**src/rtl/mem_walk_pkg.sv**
```systemverilog
// Shared types and constants for the memTest walking-ones sequencer.
package mem_walk_pkg;

    typedef enum logic [2:0] {
        StIdle,
        StWrite,
        StRead,
        StCheck,
        StDone,
        StFail
    } t_walk_state;

    localparam int unsigned c_PATTERN_SEED = 1;
    localparam int unsigned c_NUM_PASSES   = 2;

endpackage

```
**src/rtl/comparator.sv**
```systemverilog
// Equality comparator datapath shared across the memTest blocks.
module comparator #(
    parameter int unsigned p_WIDTH = 8
) (
    input  logic [p_WIDTH-1:0] i_A,
    input  logic [p_WIDTH-1:0] i_B,
    output logic               o_EQUAL
);

    assign o_EQUAL = (i_A == i_B);

endmodule

```
**src/rtl/mem_walk_ctrl.sv**
```systemverilog
// Two-pass walking-ones memory test sequencer: writes a range, reads it back and
// reports pass, or the first failing address with expected and read words.
module mem_walk_ctrl
    import mem_walk_pkg::*;
#(
    parameter int unsigned p_AWIDTH = 8,
    parameter int unsigned p_DWIDTH = 8
) (
    input  logic                i_CLK,
    input  logic                i_RST,
    input  logic                i_START,
    input  logic [p_AWIDTH-1:0] i_LAST_ADDR,
    output logic [p_AWIDTH-1:0] o_MEM_ADDR,
    output logic [p_DWIDTH-1:0] o_MEM_WDATA,
    output logic                o_MEM_WE,
    output logic                o_MEM_RE,
    input  logic [p_DWIDTH-1:0] i_MEM_RDATA,
    output logic                o_BUSY,
    output logic                o_DONE,
    output logic                o_FAIL,
    output logic [p_AWIDTH-1:0] o_ERR_ADDR,
    output logic [p_DWIDTH-1:0] o_ERR_EXP,
    output logic [p_DWIDTH-1:0] o_ERR_ACT
);

    localparam logic [p_DWIDTH-1:0] c_SEED      = p_DWIDTH'(c_PATTERN_SEED);
    localparam logic                c_LAST_PASS = 1'(c_NUM_PASSES - 1);

    t_walk_state         state_q, state_d;
    logic [p_AWIDTH-1:0] addr_q, last_q;
    logic [p_DWIDTH-1:0] pattern_q, exp_word, pattern_rot;
    logic                pass_q;
    logic                done_q, fail_q;
    logic [p_AWIDTH-1:0] err_addr_q;
    logic [p_DWIDTH-1:0] err_exp_q, err_act_q;
    logic                addr_eq, data_eq, start_ok;

    assign exp_word    = pattern_q ^ {p_DWIDTH{pass_q}};
    assign pattern_rot = {pattern_q[p_DWIDTH-2:0], pattern_q[p_DWIDTH-1]};
    assign start_ok    = i_START && (state_q == StIdle || state_q == StDone || state_q == StFail);

    comparator #(.p_WIDTH(p_AWIDTH)) u_addr_cmp (
        .i_A     (addr_q),
        .i_B     (last_q),
        .o_EQUAL (addr_eq)
    );

    comparator #(.p_WIDTH(p_DWIDTH)) u_data_cmp (
        .i_A     (i_MEM_RDATA),
        .i_B     (exp_word),
        .o_EQUAL (data_eq)
    );

    always_ff @(posedge i_CLK) begin
        if (i_RST) state_q <= StIdle;
        else       state_q <= state_d;
    end

    always_comb begin
        state_d = state_q;
        unique case (state_q)
            StIdle, StDone, StFail: if (start_ok) state_d = StWrite;
            StWrite: if (addr_eq) state_d = StRead;
            StRead:  state_d = StCheck;
            StCheck: begin
                if (!data_eq)                 state_d = StFail;
                else if (!addr_eq)            state_d = StRead;
                else if (pass_q != c_LAST_PASS) state_d = StWrite;
                else                          state_d = StDone;
            end
            default: state_d = StIdle;
        endcase
    end

    always_comb begin
        o_MEM_ADDR  = '0;
        o_MEM_WDATA = '0;
        o_MEM_WE    = 1'b0;
        o_MEM_RE    = 1'b0;
        o_BUSY      = 1'b0;
        unique case (state_q)
            StWrite: begin
                o_MEM_WE    = 1'b1;
                o_MEM_ADDR  = addr_q;
                o_MEM_WDATA = exp_word;
                o_BUSY      = 1'b1;
            end
            StRead: begin
                o_MEM_RE   = 1'b1;
                o_MEM_ADDR = addr_q;
                o_BUSY     = 1'b1;
            end
            StCheck: o_BUSY = 1'b1;
            default: ;
        endcase
    end

    // Address counter, pattern rotator, pass bit and status/error capture.
    always_ff @(posedge i_CLK) begin
        if (i_RST) begin
            addr_q     <= '0;
            last_q     <= '0;
            pattern_q  <= '0;
            pass_q     <= 1'b0;
            done_q     <= 1'b0;
            fail_q     <= 1'b0;
            err_addr_q <= '0;
            err_exp_q  <= '0;
            err_act_q  <= '0;
        end else begin
            unique case (state_q)
                StIdle, StDone, StFail: begin
                    if (start_ok) begin
                        last_q     <= i_LAST_ADDR;
                        addr_q     <= '0;
                        pass_q     <= 1'b0;
                        pattern_q  <= c_SEED;
                        done_q     <= 1'b0;
                        fail_q     <= 1'b0;
                        err_addr_q <= '0;
                        err_exp_q  <= '0;
                        err_act_q  <= '0;
                    end
                end
                StWrite: begin
                    if (addr_eq) begin
                        addr_q    <= '0;
                        pattern_q <= c_SEED;
                    end else begin
                        addr_q    <= addr_q + p_AWIDTH'(1);
                        pattern_q <= pattern_rot;
                    end
                end
                StCheck: begin
                    if (!data_eq) begin
                        err_addr_q <= addr_q;
                        err_exp_q  <= exp_word;
                        err_act_q  <= i_MEM_RDATA;
                        fail_q     <= 1'b1;
                    end else if (!addr_eq) begin
                        addr_q    <= addr_q + p_AWIDTH'(1);
                        pattern_q <= pattern_rot;
                    end else if (pass_q != c_LAST_PASS) begin
                        pass_q    <= 1'b1;
                        addr_q    <= '0;
                        pattern_q <= c_SEED;
                    end else begin
                        done_q <= 1'b1;
                    end
                end
                default: ;
            endcase
        end
    end

    assign o_DONE     = done_q;
    assign o_FAIL     = fail_q;
    assign o_ERR_ADDR = err_addr_q;
    assign o_ERR_EXP  = err_exp_q;
    assign o_ERR_ACT  = err_act_q;

endmodule

```
**config.mk**
```make
export PLATFORM = ihp-sg13g2
export DESIGN_NAME = mem_walk_ctrl
export DESIGN_NICKNAME = d
export VERILOG_FILES = /design/src/rtl/mem_walk_pkg.sv /design/src/rtl/comparator.sv /design/src/rtl/mem_walk_ctrl.sv
export SDC_FILE = /design/constraint.sdc
export NUM_CORES = 1
export LEC_CHECK = 0
export BUFFER_PORTS_ARGS = -buffer_cell sg13g2_buf_2
export CAP_MARGIN = 20
export CELL_PAD_IN_SITES_DETAIL_PLACEMENT = 1
export CELL_PAD_IN_SITES_GLOBAL_PLACEMENT = 1
export CORE_MARGIN = 20
export CORE_UTILIZATION = 35
export CTS_CLUSTER_SIZE = 8
export DETAILED_ROUTE_END_ITERATION = 8
export PLACE_DENSITY = 0.8
export SKIP_LAST_GASP = 1
export SLEW_MARGIN = 25
export SYNTH_ARGS = -nofsm -noshare
export SYNTH_HDL_FRONTEND = slang
export SYNTH_SLANG_ARGS = --single-unit
```
**constraint.sdc**
```tcl
create_clock -name i_CLK -period 1.2 [get_ports i_CLK]
set_clock_uncertainty 0.1 [all_clocks]
set_input_delay 0.12 -clock i_CLK [delete_from_list [all_inputs] [get_ports i_CLK]]
set_output_delay 0.12 -clock i_CLK [all_outputs]
set_load 0.005 [all_outputs]
```
**ihp-sg13g2_excerpts/config.mk**
```make
# Excerpt of ihp-sg13g2/config.mk
# The design's config.mk overrides what is set with ?=.
export DONT_USE_CELLS += \
sg13g2_lgcp_1 \
sg13g2_sighold \
sg13g2_slgcp_1 \
sg13g2_dfrbp_2
export IO_PLACER_V ?= Metal2
export IO_PLACER_H ?= Metal3
export CORE_MARGIN ?= 17.5
export PLACE_DENSITY ?= 0.65
export MIN_ROUTING_LAYER    ?= Metal2
export MAX_ROUTING_LAYER    ?= Metal5
```
**ihp-sg13g2_excerpts/tech.lef**
```lef
# Excerpt of ihp-sg13g2/lef/sg13g2_tech.lef
LAYER Metal1
  TYPE ROUTING ;
  DIRECTION HORIZONTAL ;
  PITCH 0.42 ;
  WIDTH 0.16 ;
END Metal1
LAYER Metal2
  TYPE ROUTING ;
  DIRECTION VERTICAL ;
  PITCH 0.48 ;
  WIDTH 0.20 ;
END Metal2
LAYER Metal3
  TYPE ROUTING ;
  DIRECTION HORIZONTAL ;
  PITCH 0.42 ;
  WIDTH 0.20 ;
END Metal3
LAYER Metal4
  TYPE ROUTING ;
  DIRECTION VERTICAL ;
  PITCH 0.48 ;
  WIDTH 0.20 ;
END Metal4
LAYER Metal5
  TYPE ROUTING ;
  DIRECTION HORIZONTAL ;
  PITCH 0.42 ;
  WIDTH 0.20 ;
END Metal5
# Excerpt of ihp-sg13g2/lef/sg13g2_stdcell.lef
SITE CoreSite
  CLASS CORE ;
  SIZE 0.48 BY 3.78 ;
END CoreSite
```
**ihp-sg13g2_excerpts/setRC.tcl**
```tcl
# Excerpt of ihp-sg13g2/setRC.tcl
# Resistance in kohm and capacitance in pF, per um of wire. Final timing uses extracted values instead.
set_layer_rc -layer Metal2 -resistance 2.53519E-03 -capacitance 1.69121E-04
set_layer_rc -layer Metal3 -resistance 1.54329E-03 -capacitance 1.82832E-04
set_layer_rc -layer Metal4 -resistance 6.31424E-04 -capacitance 1.66454E-04
set_layer_rc -layer Metal5 -resistance 6.84051E-04 -capacitance 8.57431E-05
set_wire_rc -signal -resistance 2.07259E-03 -capacitance 1.73072E-04
set_wire_rc -clock -resistance 2.48603E-03 -capacitance 1.44812E-04
```
**ihp-sg13g2_excerpts/cells.lib**
```liberty
/* An excerpt, not the whole library; the values are those that the flow read. Cells: for some kinds
   of gate, the type with the most total area after synthesis of the first run. It also covers part
   of the worst setup path after synthesis of the first run. Some of that path's arcs have their
   delay table, with only the index points near the path's slews and loads. Other cells, attributes
   and tables are omitted. */
/* ihp-sg13g2/lib/sg13g2_stdcell_typ_1p20V_25C.lib */
library (sg13g2_stdcell_typ_1p20V_25C) {
  delay_model : table_lookup;
  capacitive_load_unit (1,pf);
  leakage_power_unit : "1pW";
  time_unit : "1ns";
  voltage_unit : "1V";
  input_threshold_pct_fall : 50;
  input_threshold_pct_rise : 50;
  nom_temperature : 25;
  nom_voltage : 1.2;
  output_threshold_pct_fall : 50;
  output_threshold_pct_rise : 50;
  slew_lower_threshold_pct_fall : 20;
  slew_lower_threshold_pct_rise : 20;
  slew_upper_threshold_pct_fall : 80;
  slew_upper_threshold_pct_rise : 80;
  operating_conditions (sg13g2_stdcell_typ_1p20V_25C) {
    process : 1;
    temperature : 25;
    voltage : 1.2;
  }
  lu_table_template (TIMING_DELAY_7x7ds1) {
    variable_1 : input_net_transition;
    variable_2 : total_output_net_capacitance;
  }
  cell (sg13g2_a21oi_1) {
    area : 9.072;
    cell_leakage_power : 114.477;
    pin (Y) {
      direction : "output";
      function : "!((A1*A2)+B1)";
      max_capacitance : 0.3;
      timing () {
        related_pin : "A2";
        timing_sense : negative_unate;
        timing_type : combinational;
        cell_rise (TIMING_DELAY_7x7ds1) {
          index_1 ("0.0186, 0.0966");
          index_2 ("0.001, 0.0234, 0.039");
          values ( \
            "0.0549455, 0.186451, 0.276798", \
            "0.0831245, 0.219637, 0.310125" \
          );
        }
      }
    }
    pin (A1) {
      direction : "input";
      capacitance : 0.00301392;
    }
    pin (A2) {
      direction : "input";
      capacitance : 0.00304949;
    }
    pin (B1) {
      direction : "input";
      capacitance : 0.00287829;
    }
  }
  cell (sg13g2_buf_8) {
    area : 23.5872;
    pin (X) {
      direction : "output";
      function : "A";
      max_capacitance : 2.4;
      timing () {
        related_pin : "A";
        timing_sense : positive_unate;
        timing_type : combinational;
        cell_rise (TIMING_DELAY_7x7ds1) {
          index_1 ("0.0186, 0.0966");
          index_2 ("0.001, 0.1872");
          values ( \
            "0.0558704, 0.128711", \
            "0.0936785, 0.167695" \
          );
        }
      }
    }
    pin (A) {
      direction : "input";
      capacitance : 0.00856578;
    }
  }
  cell (sg13g2_dfrbpq_1) {
    area : 48.9888;
    cell_leakage_power : 510.516;
    pin (Q) {
      direction : "output";
      function : "IQ";
      max_capacitance : 0.3;
      timing () {
        related_pin : "CLK";
        timing_sense : non_unate;
        timing_type : rising_edge;
        cell_fall (TIMING_DELAY_7x7ds1) {
          index_1 ("0.0186, 0.0966");
          index_2 ("0.001, 0.0234, 0.039");
          values ( \
            "0.154285, 0.209118, 0.243731", \
            "0.191894, 0.246853, 0.281603" \
          );
        }
      }
    }
    pin (CLK) {
      direction : "input";
      capacitance : 0.00276968;
    }
    pin (D) {
      direction : "input";
      capacitance : 0.00141962;
    }
    pin (RESET_B) {
      direction : "input";
      capacitance : 0.00508666;
    }
    ff (IQ,IQN) {
      clear : "RESET_B'";
      clocked_on : "CLK";
      next_state : "D";
    }
  }
  cell (sg13g2_nand3_1) {
    area : 9.072;
    cell_leakage_power : 87.1848;
    pin (Y) {
      direction : "output";
      function : "!(A*B*C)";
      max_capacitance : 0.3;
      timing () {
        related_pin : "C";
        timing_sense : negative_unate;
        timing_type : combinational;
        cell_fall (TIMING_DELAY_7x7ds1) {
          index_1 ("0.0186, 0.0966");
          index_2 ("0.001, 0.0234");
          values ( \
            "0.0571511, 0.192513", \
            "0.0828929, 0.223763" \
          );
        }
      }
    }
    pin (A) {
      direction : "input";
      capacitance : 0.00287977;
    }
    pin (B) {
      direction : "input";
      capacitance : 0.00300949;
    }
    pin (C) {
      direction : "input";
      capacitance : 0.00297917;
    }
  }
  cell (sg13g2_nor4_1) {
    area : 10.8864;
    pin (Y) {
      direction : "output";
      function : "!(A+B+C+D)";
      max_capacitance : 0.3;
      timing () {
        related_pin : "A";
        timing_sense : negative_unate;
        timing_type : combinational;
        cell_rise (TIMING_DELAY_7x7ds1) {
          index_1 ("0.0186, 0.0966, 0.174");
          index_2 ("0.001, 0.0234, 0.039");
          values ( \
            "0.11587, 0.382602, 0.56597", \
            "0.141161, 0.408673, 0.592505", \
            "0.158012, 0.427982, 0.612178" \
          );
        }
      }
    }
    pin (A) {
      direction : "input";
      capacitance : 0.00298675;
    }
    pin (B) {
      direction : "input";
      capacitance : 0.003003;
    }
    pin (C) {
      direction : "input";
      capacitance : 0.00297233;
    }
    pin (D) {
      direction : "input";
      capacitance : 0.00283259;
    }
  }
}
```
# Cells and area after synthesis of the first run, for the excerpt's cell types
# synth_cells_by_type
cell_type,n,total_area_um2
dfrbpq_1,54,2645.4
a21oi_1,54,489.9
nand3_1,42,381.0
buf_8,5,117.9
nor4_1,1,10.9
types not in the excerpt (24),192,1857.9
all cells,348,5503.1

# Slew, load and delay along the worst setup path after synthesis of the first run
# OpenSTA, ideal clock, no wires.
# synth_path_start
path_type,reg-to-reg
launch_clock_arrival_ns,0.0000
# synth_arcs
cell_type,pins,edges,input_slew_ns,load_pF,arc_delay_ns
dfrbpq_1,CLK to Q,rise to fall,0.0000,0.0166,0.1835
xnor2_1,A to Y,fall to fall,0.0593,0.0059,0.1107
nor4_1,A to Y,fall to rise,0.0591,0.0025,0.1472
and3_1,A to X,rise to rise,0.1093,0.0023,0.1299
buf_1,A to X,rise to rise,0.0315,0.0212,0.1146
or3_1,B to X,rise to rise,0.0952,0.0087,0.1233
buf_8,A to X,rise to rise,0.0498,0.0380,0.0856
buf_8,A to X,rise to rise,0.0335,0.0310,0.0749
nand3_1,C to Y,rise to fall,0.0295,0.0030,0.0729
a21oi_1,A2 to Y,fall to rise,0.0629,0.0014,0.0734
# synth_capture
arrival_time_ns,1.1161
required_time_ns,0.9738
slack_ns,-0.1423

==> results of run 1 <==
-- kinds of logic after synthesis --
kind of cell / after synthesis / share of synthesized area, %
other: 1 / 0.1319
AOI/OAI and AO/OA: 77 / 12.99
muxes: 6 / 1.978
buffers and inverters: 35 / 6.363
and+or+nand+nor: 150 / 23.87
xor gates and xnor gates: 25 / 6.594
DFF: 54 / 48.07
-- worst max-delay path, stage by stage (launching register included) --
cell	delay [ps]
dfrbpq_2	200
xnor2_1	120
buf_1	100
nor3_1	130
and3_1	190
or3_1	150
buf_2	110
buf_8	80
buf_1	70
nand3_1	130
a21oi_2	100
-- metal layers --
layer   global-route usage [%]  up-vias  part of all wire [%]
Metal4                 0.03365        6                   3.1
Metal2                   21.17     1544                    57
Metal3                   10.64      103                    39
Metal1                       -     1663                     -
Metal5                       0        -                  0.14
-- worst min path at each step --
stage / to / slack [ps] / cells past startpoint
floorplan: last_q[0]$_SDFFE_PP0P_ / 130 / 2
global placement: o_DONE$_SDFFE_PP0P_ / 180 / 2
detailed placement: last_q[5]$_SDFFE_PP0P_ / 200 / 3
CTS: o_ERR_ACT[3]$_SDFFE_PP0P_ / 4 / 4
global route: o_ERR_ACT[3]$_SDFFE_PP0P_ / 7 / 4
finish: o_ERR_ACT[3]$_SDFFE_PP0P_ / 20 / 4
-- synthesized netlist by cell type, drive strengths merged, types with 8 or more instances --
master and instances:
a21oi 55, dfrbpq 54, nand3 42, nand2 40, buf 28, nor2 20, o21ai 20, xnor2 17
nand2b 11, and2 10, nor3 10, xor2 8
-- state kept, by name, indices dropped and copies added, names as in the netlist, 3 cells and up --
signal	flops
last_q	8
state_q	3
o_ERR_ADDR	8
addr_q	8
o_ERR_EXP	8
o_ERR_ACT	8
pattern_q	8
-- metrics by stage --
step / util (%) / TNS, ps
6_report: 54.89 / -15660
5_1_grt: 54.89 / -19570
4_1_cts: 52.82 / -11190
3_5_place_dp: 46.95 / -11330
3_3_place_gp: 46.90 / -5604
2_1_floorplan: - / -3659
-- final cells by class --
| type | instances | area, µm² | area share, % |
|---|---|---|---|
| multi-input combinational | 258 | 2731 | 32.95 |
| clock inverter | 2 | 10.89 | 0.1314 |
| sequential | 54 | 2669 | 32.21 |
| timing repair buffer | 204 | 2268 | 27.37 |
| clock buffer | 14 | 166.9 | 2.014 |
| inverter | 7 | 48.99 | 0.5912 |
| tie | 54 | 391.9 | 4.730 |
-- what timing repair did --
item                       in CTS  in global routing
setup buffers                  20                 13
hold endpoints to repair       11                  0
pin swaps                      42                 44
setup endpoints to repair      63                 66
resized for setup              64                 43
hold buffers                   11                  0
-- where the power goes --
part / internal [µW] / switching [µW] / total (µW)
clock network: 329 / 428 / 757
logic: 463 / 488 / 952
registers: 2510 / 30.9 / 2540
==> results.json, run 1 <==
{
  "rsz0062_at_grt": "yes",
  "drive_above_1_share_pct": 31.87,
  "io_pins": 64,
  "yosys.area.top_type": "dfrbpq_1",
  "dr_wl_metal3_um": 6345,
  "ant_nets": 0,
  "initial_core_util_pct": 36.45,
  "post-route-period-util_pct": 134.8,
  "cap_violations": 0,
  "num_antenna_cells": 0,
  "cts_made_buffers": 9,
  "critPathCapture": "o_ERR_ACT[1]$_SDFFE_PP0P_",
  "arrival_ps": 1630,
  "drv_slew": 0,
  "seq_area_frac_synth_pct": 48.07,
  "place_area_um2": 7087,
  "worstReg2RegEnd": "o_ERR_ACT[1]$_SDFFE_PP0P_",
  "p_total_uw": 4246,
  "wire_per_inst_um": 27.18,
  "mostFrequentLayoutCells": "87 x buf_1, 84 x buf_2, 54 x tiehi",
  "track_usage_pct": 7.654,
  "hold_slack_ps": 23.81,
  "cp.required_ps": 1210,
  "fin_crit_ps": 1618,
  "grt_pass1_vias": 3364,
  "die_x_um": 165.4,
  "status": "finished, violations left",
  "leakagePower_uw": 0.4102,
  "dieArea_um2": 27350,
  "dp.cells": 537,
  "final_common_cell": "buf_1",
  "synth_seq_cells": 54,
  "tightest_slew_ps": 263.3,
  "antenna_found_initial": 0,
  "clock-sinks": 54,
  "num_vias": 3316,
  "worstRegToRegCells": 10,
  "setup_violations": 63,
  "fill_cells": 1080,
  "ff2ff_setup_slack_ps": -420,
  "hold_violations": 0,
  "rows": 32,
  "grt_max_degree": 9,
  "r2r-start": "pattern_q[4]$_SDFFE_PP0P_",
  "htree_num_levels": 3,
  "clock_path_buffers": 2,
  "critPathLaunchType": "flip-flop",
  "metal4_length_um": 500,
  "pre_cts_ws_ps": -420.6,
  "violations": "setup timing",
  "synth_ff_type": "dfrbpq_1",
  "synth_top_area_share_pct": 48.07,
  "vdd.ir_drop.worst_uv": 8008,
  "clk_latency_ps": 250,
  "layout.nets": 607,
  "synth.area.top_cells": "dfrbpq_1 48%, a21oi_1 8.9%, nand3_1 6.9%",
  "core_area_um2": 15100,
  "postLayoutCellArea_um2": 8286,
  "synth_area_per_cell_um2": 15.81,
  "port_buffers": 63,
  "powerDensity_nw_per_um2": 512.5,
  "worst_slack_ps": -417.8,
  "netlist_area_um2": 5503,
  "fin_cells": 593,
  "postSynthCellCount": 348,
  "metal2_length_um": 9247,
  "cts_tree": "built",
  "drt_iter0_markers": 230,
  "path_max_fanout": 7,
  "worstHoldPathType": "primary input to flip-flop",
  "drc": 0,
  "drv_fanout": 0,
  "hp-start": "i_MEM_RDATA[3]",
  "synth_cell_type_count": 29,
  "syn_to_final_growth_pct": 50.58,
  "place_congestion": 0.5130,
  "setup.worst_path.start": "pattern_q[4]$_SDFFE_PP0P_",
  "fp.dieH_um": 165.4,
  "grt_pass1_wl_um": 23130,
  "viasPerCell": 5.592,
  "nWellTaps": 0,
  "wl_um": 16120,
  "critPathKind": "flip-flop to flip-flop",
  "hpwl_um": 11280,
  "clock-root-buffer": "buf_4",
  "dr.pass1.iters": 4,
  "end_kind": "flip-flop",
  "relSlewSlack_pct": 89.50,
  "yosysWarnings": 1,
  "cts.clk_slew.worst_paths_ps": 60,
  "grt-ovfl-total": 0,
  "fmax_ghz": 0.6181
}
No activity file was read; power rests on OpenSTA's default activity.
==> run 2, diff against run 1 <==
CORE_MARGIN = 25   (was 20)
==> run 2 against run 1 <==
  * The flow still finishes with violations (setup timing)
  * Critical path type unchanged
  * Worst hold slack better by 5.7 ps
  * Flip-flop and latch count unchanged
  * Via count is 3.2% lower
  * Sequential power about the same
  * Largest cell class is now sequential cells
  * Sequential share of layout area rose by 0.49 points
  * Count of clock-buffer cells in the layout stayed put
==> results.json, run 2 (synthesis gave the netlist of run 1 again) <==
{
  "status": "finished, violations left",
  "violations": "setup timing",
  "ff2ff_setup_slack_ps": -370,
  "hold_violations": 0,
  "vdd.ir_drop.worst_uv": 24570,
  "worst_slack_ps": -365.4,
  "crit_chain": "xnor2_1, buf_2, nor3_2, and3_2, nor3_2, buf_2, buf_2, o21ai_1, a21oi_1",
  "critPathTopFamily": "buffers and inverters",
  "path_buf_inv": 3,
  "hpwl_um": 11050,
  "grt_pass1_wl_um": 23430,
  "num_antenna_cells": 0,
  "initial_core_util_pct": 36.45,
  "worstReg2RegEnd": "pattern_q[4]$_SDFFE_PP0P_",
  "fmax_ghz": 0.6388,
  "mostFrequentLayoutCells": "88 x buf_1, 80 x buf_2, 54 x tiehi",
  "cp.required_ps": 1220,
  "metal2_length_um": 8838,
  "port_buffers": 63,
  "leakagePower_uw": 0.4201,
  "fill_cells": 1068,
  "worstRegToRegCells": 9,
  "dieArea_um2": 30760,
  "pwr-share-seq_pct": 59.4,
  "cts_tree": "built",
  "rsz0062_at_grt": "yes",
  "rows": 32,
  "syn_to_final_growth_pct": 48.20,
  "ant_nets": 0,
  "drv_fanout": 0,
  "htree_num_levels": 3,
  "relSlewSlack_pct": 89.35,
  "setup_violations": 62,
  "grt_pass1_vias": 3419,
  "clock-sinks": 54,
  "power.switching_uw": 936.3,
  "clk_latency_ps": 250,
  "nWellTaps": 0,
  "combPwrFrac_pct": 23.0,
  "dr_wl_metal3_um": 6404,
  "arrival_ps": 1590,
  "wl_um": 15640,
  "final_common_cell": "buf_1",
  "cts.clk_slew.worst_paths_ps": 60,
  "final_core_utilization_pct": 54.03,
  "setup.worst_path.start": "pattern_q[4]$_SDFFE_PP0P_",
  "clock-root-buffer": "buf_4",
  "track_usage_pct": 6.628,
  "drv_slew": 0,
  "powerDensity_nw_per_um2": 523.6,
  "worstHoldPathType": "primary input to flip-flop",
  "io_pins": 64,
  "crit_path_top_delay_cell": "nor3_2",
  "internal_power_uw": 3334,
  "top_layer": "Metal4",
  "cap_violations": 0,
  "viasPerCell": 5.424,
  "num_vias": 3211,
  "tightest_slew_ps": 267.0,
  "fp.dieH_um": 175.4,
  "grt_max_degree": 9,
  "metal4_length_um": 397,
  "cts_made_buffers": 9,
  "place_congestion": 0.5315,
  "path_max_fanout": 6,
  "critPathKind": "flip-flop to flip-flop",
  "p_clk_share_pct": 17.6,
  "dr.pass1.iters": 4,
  "fin_crit_ps": 1565,
  "end_kind": "flip-flop",
  "dp.cells": 538,
  "antenna_found_initial": 0,
  "layout.nets": 606,
  "wire_per_inst_um": 26.42,
  "cpPeakStageDelay_ps": 240,
  "fin_cells": 592,
  "critPathCapture": "pattern_q[4]$_SDFFE_PP0P_",
  "die_x_um": 175.4,
  "clock_path_buffers": 2,
  "critPathLaunchType": "flip-flop",
  "r2r-start": "pattern_q[4]$_SDFFE_PP0P_",
  "hold_slack_ps": 29.51,
  "cpMostUsedCell": "buf_2",
  "post-route-period-util_pct": 130.4,
  "drive_above_1_share_pct": 28.38,
  "crit_cells": 9,
  "p_total_uw": 4271,
  "drt_iter0_markers": 168,
  "switching_share_pct": 21.92,
  "core_area_um2": 15100,
  "drc": 0,
  "grt-ovfl-total": 0
}
==> run 2: cell count changes in the layout (fill, tap and decap cells not counted), sizes merged <==
cell / before / now
buf: 207 / 205
dlygate4sd3: 11 / 12
==> run 2: power by group through the flow <==
stage	combinational, µW	clock [µW]	sequential, µW
after global routing	1070	834	2540
after floorplan	403	0	2570
after CTS	871	780	2530
after detailed placement	698	0	2570
after global placement	669	0	2560
final	984	751	2540
==> run 2: final cells by class <==
| cell class | count | area [µm²] | area share (%) |
|---|---|---|---|
| tie | 54 | 391.9 | 4.805 |
| multi-input combinational | 258 | 2653 | 32.52 |
| timing repair buffer | 203 | 2214 | 27.14 |
| clock inverter | 2 | 10.89 | 0.1335 |
| sequential | 54 | 2667 | 32.70 |
| inverter | 7 | 52.62 | 0.6452 |
| clock buffer | 14 | 166.9 | 2.047 |
==> run 2: stage by stage <==
step / setup TNS, ps / worst slack, ps / cell area (µm²)
floorplan: -3659 / -97.57 / 5910
global placement: -5618 / -165.7 / 7074
detailed placement: -7672 / -227.3 / 7074
CTS: -8400 / -214.5 / 7842
global route: -17690 / -452.2 / 8156
finish: -12960 / -365.4 / 8156
==> run 2: worst min-delay path, stage by stage <==
cell     delay [ps]
buf_2            70
buf_1            70
nand2_1          30
a21oi_1          50
==> run 2: repair_timing <==
item	4_1_cts	5_1_grt
hold endpoints to repair	13	0
setup endpoints to repair	63	71
resized for setup	44	41
pin swaps	27	46
setup buffers	22	8
hold buffers	12	0
==> run 2: how the worst min path moves through the flow <==
stage / start / end / cells past startpoint
finish: i_MEM_RDATA[2] / o_ERR_ACT[2]$_SDFFE_PP0P_ / 4
floorplan: i_LAST_ADDR[0] / last_q[0]$_SDFFE_PP0P_ / 2
global route: i_MEM_RDATA[6] / o_ERR_ACT[6]$_SDFFE_PP0P_ / 4
CTS: i_MEM_RDATA[5] / o_ERR_ACT[5]$_SDFFE_PP0P_ / 4
global placement: o_DONE$_SDFFE_PP0P_ / o_DONE$_SDFFE_PP0P_ / 2
detailed placement: o_DONE$_SDFFE_PP0P_ / o_DONE$_SDFFE_PP0P_ / 2
==> run 2: per-layer routing <==
| metal | up-vias | global-route usage [%] |
|---|---|---|
| Metal1 | 1655 | - |
| Metal2 | 1485 | 17.30 |
| Metal3 | 71 | 9.955 |
| Metal4 | 0 | 0.08663 |
| Metal5 | - | 0 |
==> run 3, diff against run 2 <==
CORE_UTILIZATION = 44   (was 35)
PLACE_DENSITY = 0.92   (was 0.8)
clock period = 1.75 ns   (was 1.2 ns; I/O delays follow)
==> run 3 against run 2 <==
  * The flow now finishes without violations
  * Combinational power decreased by 59%
  * Global-route usage barely moved
  * Core utilization is 2.0 points higher
  * Fmax is 7.0% lower
  * Register-to-register slack improved by 430 ps
  * Power is 39% lower
  * Die area shrank 15%
  * Cell count is 15% lower
  * Routed wire length shrank 17%
  * Highest routed layer is now Metal5
==> results.json, run 3 (synthesis gave the netlist of run 1 again) <==
{
  "dieArea_um2": 26190,
  "die_x_um": 161.8,
  "end_kind": "flip-flop",
  "wire_per_inst_um": 25.63,
  "powerDensity_nw_per_um2": 381.0,
  "syn_to_final_growth_pct": 24.33,
  "grt-ovfl-total": 0,
  "fill_cells": 875,
  "cts_tree": "built",
  "metal4_usage_pct": 0,
  "status": "complete, no violations",
  "cts.clk_slew.worst_paths_ps": 50,
  "path_max_fanout": 8,
  "io_pins": 64,
  "place_congestion": 0.5181,
  "dp.cells": 477,
  "core_area_um2": 12210,
  "drt_iter0_markers": 179,
  "drive_above_1_share_pct": 17.23,
  "vdd.ir_drop.worst_uv": 7791,
  "cts_made_buffers": 9,
  "seqCellArea_um2": 2645,
  "antenna_found_initial": 0,
  "fp.dieH_um": 161.8,
  "clock-root-buffer": "buf_4",
  "hpwl_um": 10310,
  "nWellTaps": 0,
  "drv_slew": 0,
  "clock_path_buffers": 2,
  "critPathKind": "flip-flop to flip-flop",
  "wl_um": 12940,
  "mostFrequentLayoutCells": "69 x buf_2, 54 x a21oi_1, 54 x dfrbpq_1, 54 x tiehi, 42 x nand3_1",
  "gr-usage-metal2_pct": 17.82,
  "num_vias": 2825,
  "ant_nets": 0,
  "grt_pass1_vias": 2902,
  "cp.required_ps": 1760,
  "clock-sinks": 54,
  "tightest_slew_ps": 311.0,
  "htree_num_levels": 3,
  "place_area_um2": 6492,
  "fmax_ghz": 0.5938,
  "rows": 29,
  "worstHoldPathType": "primary input to flip-flop",
  "multi_input_area_um2": 2500,
  "leakagePower_uw": 0.3084,
  "fin_crit_ps": 1684,
  "num_antenna_cells": 0,
  "grt_busiest_layer": "Metal2",
  "initial_core_util_pct": 45.08,
  "postLayoutCellArea_um2": 6842,
  "viasPerCell": 5.594,
  "layout.nets": 524,
  "fin_cells": 505,
  "hold_violations": 0,
  "critPathLaunchType": "flip-flop",
  "arrival_ps": 1690,
  "drv_fanout": 0,
  "dr.pass1.iters": 4,
  "track_usage_pct": 6.660,
  "grt_pass1_wl_um": 19860,
  "grt_max_degree": 9,
  "cap_violations": 0,
  "port_buffers": 63,
  "drc": 0,
  "relSlewSlack_pct": 87.60,
  "final_common_cell": "buf_2",
  "clk_latency_ps": 240,
  "post-route-period-util_pct": 96.23,
  "setup_violations": 0,
  "metal3_usage_pct": 9.764
}
-- run 3: changes by cell type in the layout (fill, tap and decap cells not counted), sizes merged --
cell	previous run	this run
buf	205	121
dlygate4sd3	12	9
-- run 3: final timing paths --
path	cells after the start	slack [ps]	endpoint	startpoint
worst max-delay path	8	70	o_ERR_ACT[3]$_SDFFE_PP0P_	pattern_q[6]$_SDFFE_PP0P_
worst min-delay path	3	20	last_q[6]$_SDFFE_PP0P_	i_LAST_ADDR[6]
worst max register to register	8	70	o_ERR_ACT[3]$_SDFFE_PP0P_	pattern_q[6]$_SDFFE_PP0P_
worst min register to register	2	200	o_FAIL$_SDFFE_PP0P_	o_FAIL$_SDFFE_PP0P_
-- run 3: stage by stage --
stage | TNS [ps] | utilization, % | total power (µW) | setup slack, ps | hold WS (ps)
floorplan | 0 | - | 2032 | 407.7 | 172.1
global placement | 0 | 53.18 | 2136 | 167.1 | 189.1
detailed placement | 0 | 53.18 | 2151 | 84.22 | 193.1
CTS | 0 | 54.88 | 2610 | 54.54 | 1.914
global route | -508.3 | 56.05 | 2714 | -51.99 | 2.355
finish | 0 | 56.05 | 2607 | 66.05 | 20.32
-- run 3: repair_timing --
item,4_1_cts,5_1_grt
hold buffers,4,5
gates resized for setup,0,3
setup buffers,0,8
endpoints found under the setup margin,0,26
endpoints found under the hold margin,4,5
-- run 3: critical path, cell delays in order, from the launching register on --
cell	delay [ps]
dfrbpq_1	230
xnor2_1	180
nand4_1	220
nor3_2	180
or3_1	170
buf_4	140
buf_2	130
nand3_1	100
a21oi_1	90
-- run 3: routing by layer --
metal	vias to the layer above	wire length, µm
Metal1	1489	-
Metal2	1293	7536
Metal3	40	5262
Metal4	3	130
Metal5	-	12
-- run 3: layout make-up --
type / count / share of cell area [%]
flip-flops and latches: 54 / 38.66
multi-input cells: 258 / 36.54
repair buffers: 121 / 16.44
tie cells: 54 / 5.728
clock buffers: 9 / 1.909
inverters: 7 / 0.5569
clock inverters: 2 / 0.1591
-- run 3: power by group --
part / total, µW / switching [µW] / internal, µW
Combinational: 407 / 243 / 164
Sequential: 1740 / 24.2 / 1720
Clock: 460 / 266 / 193
Total: 2610 / 533 / 2070
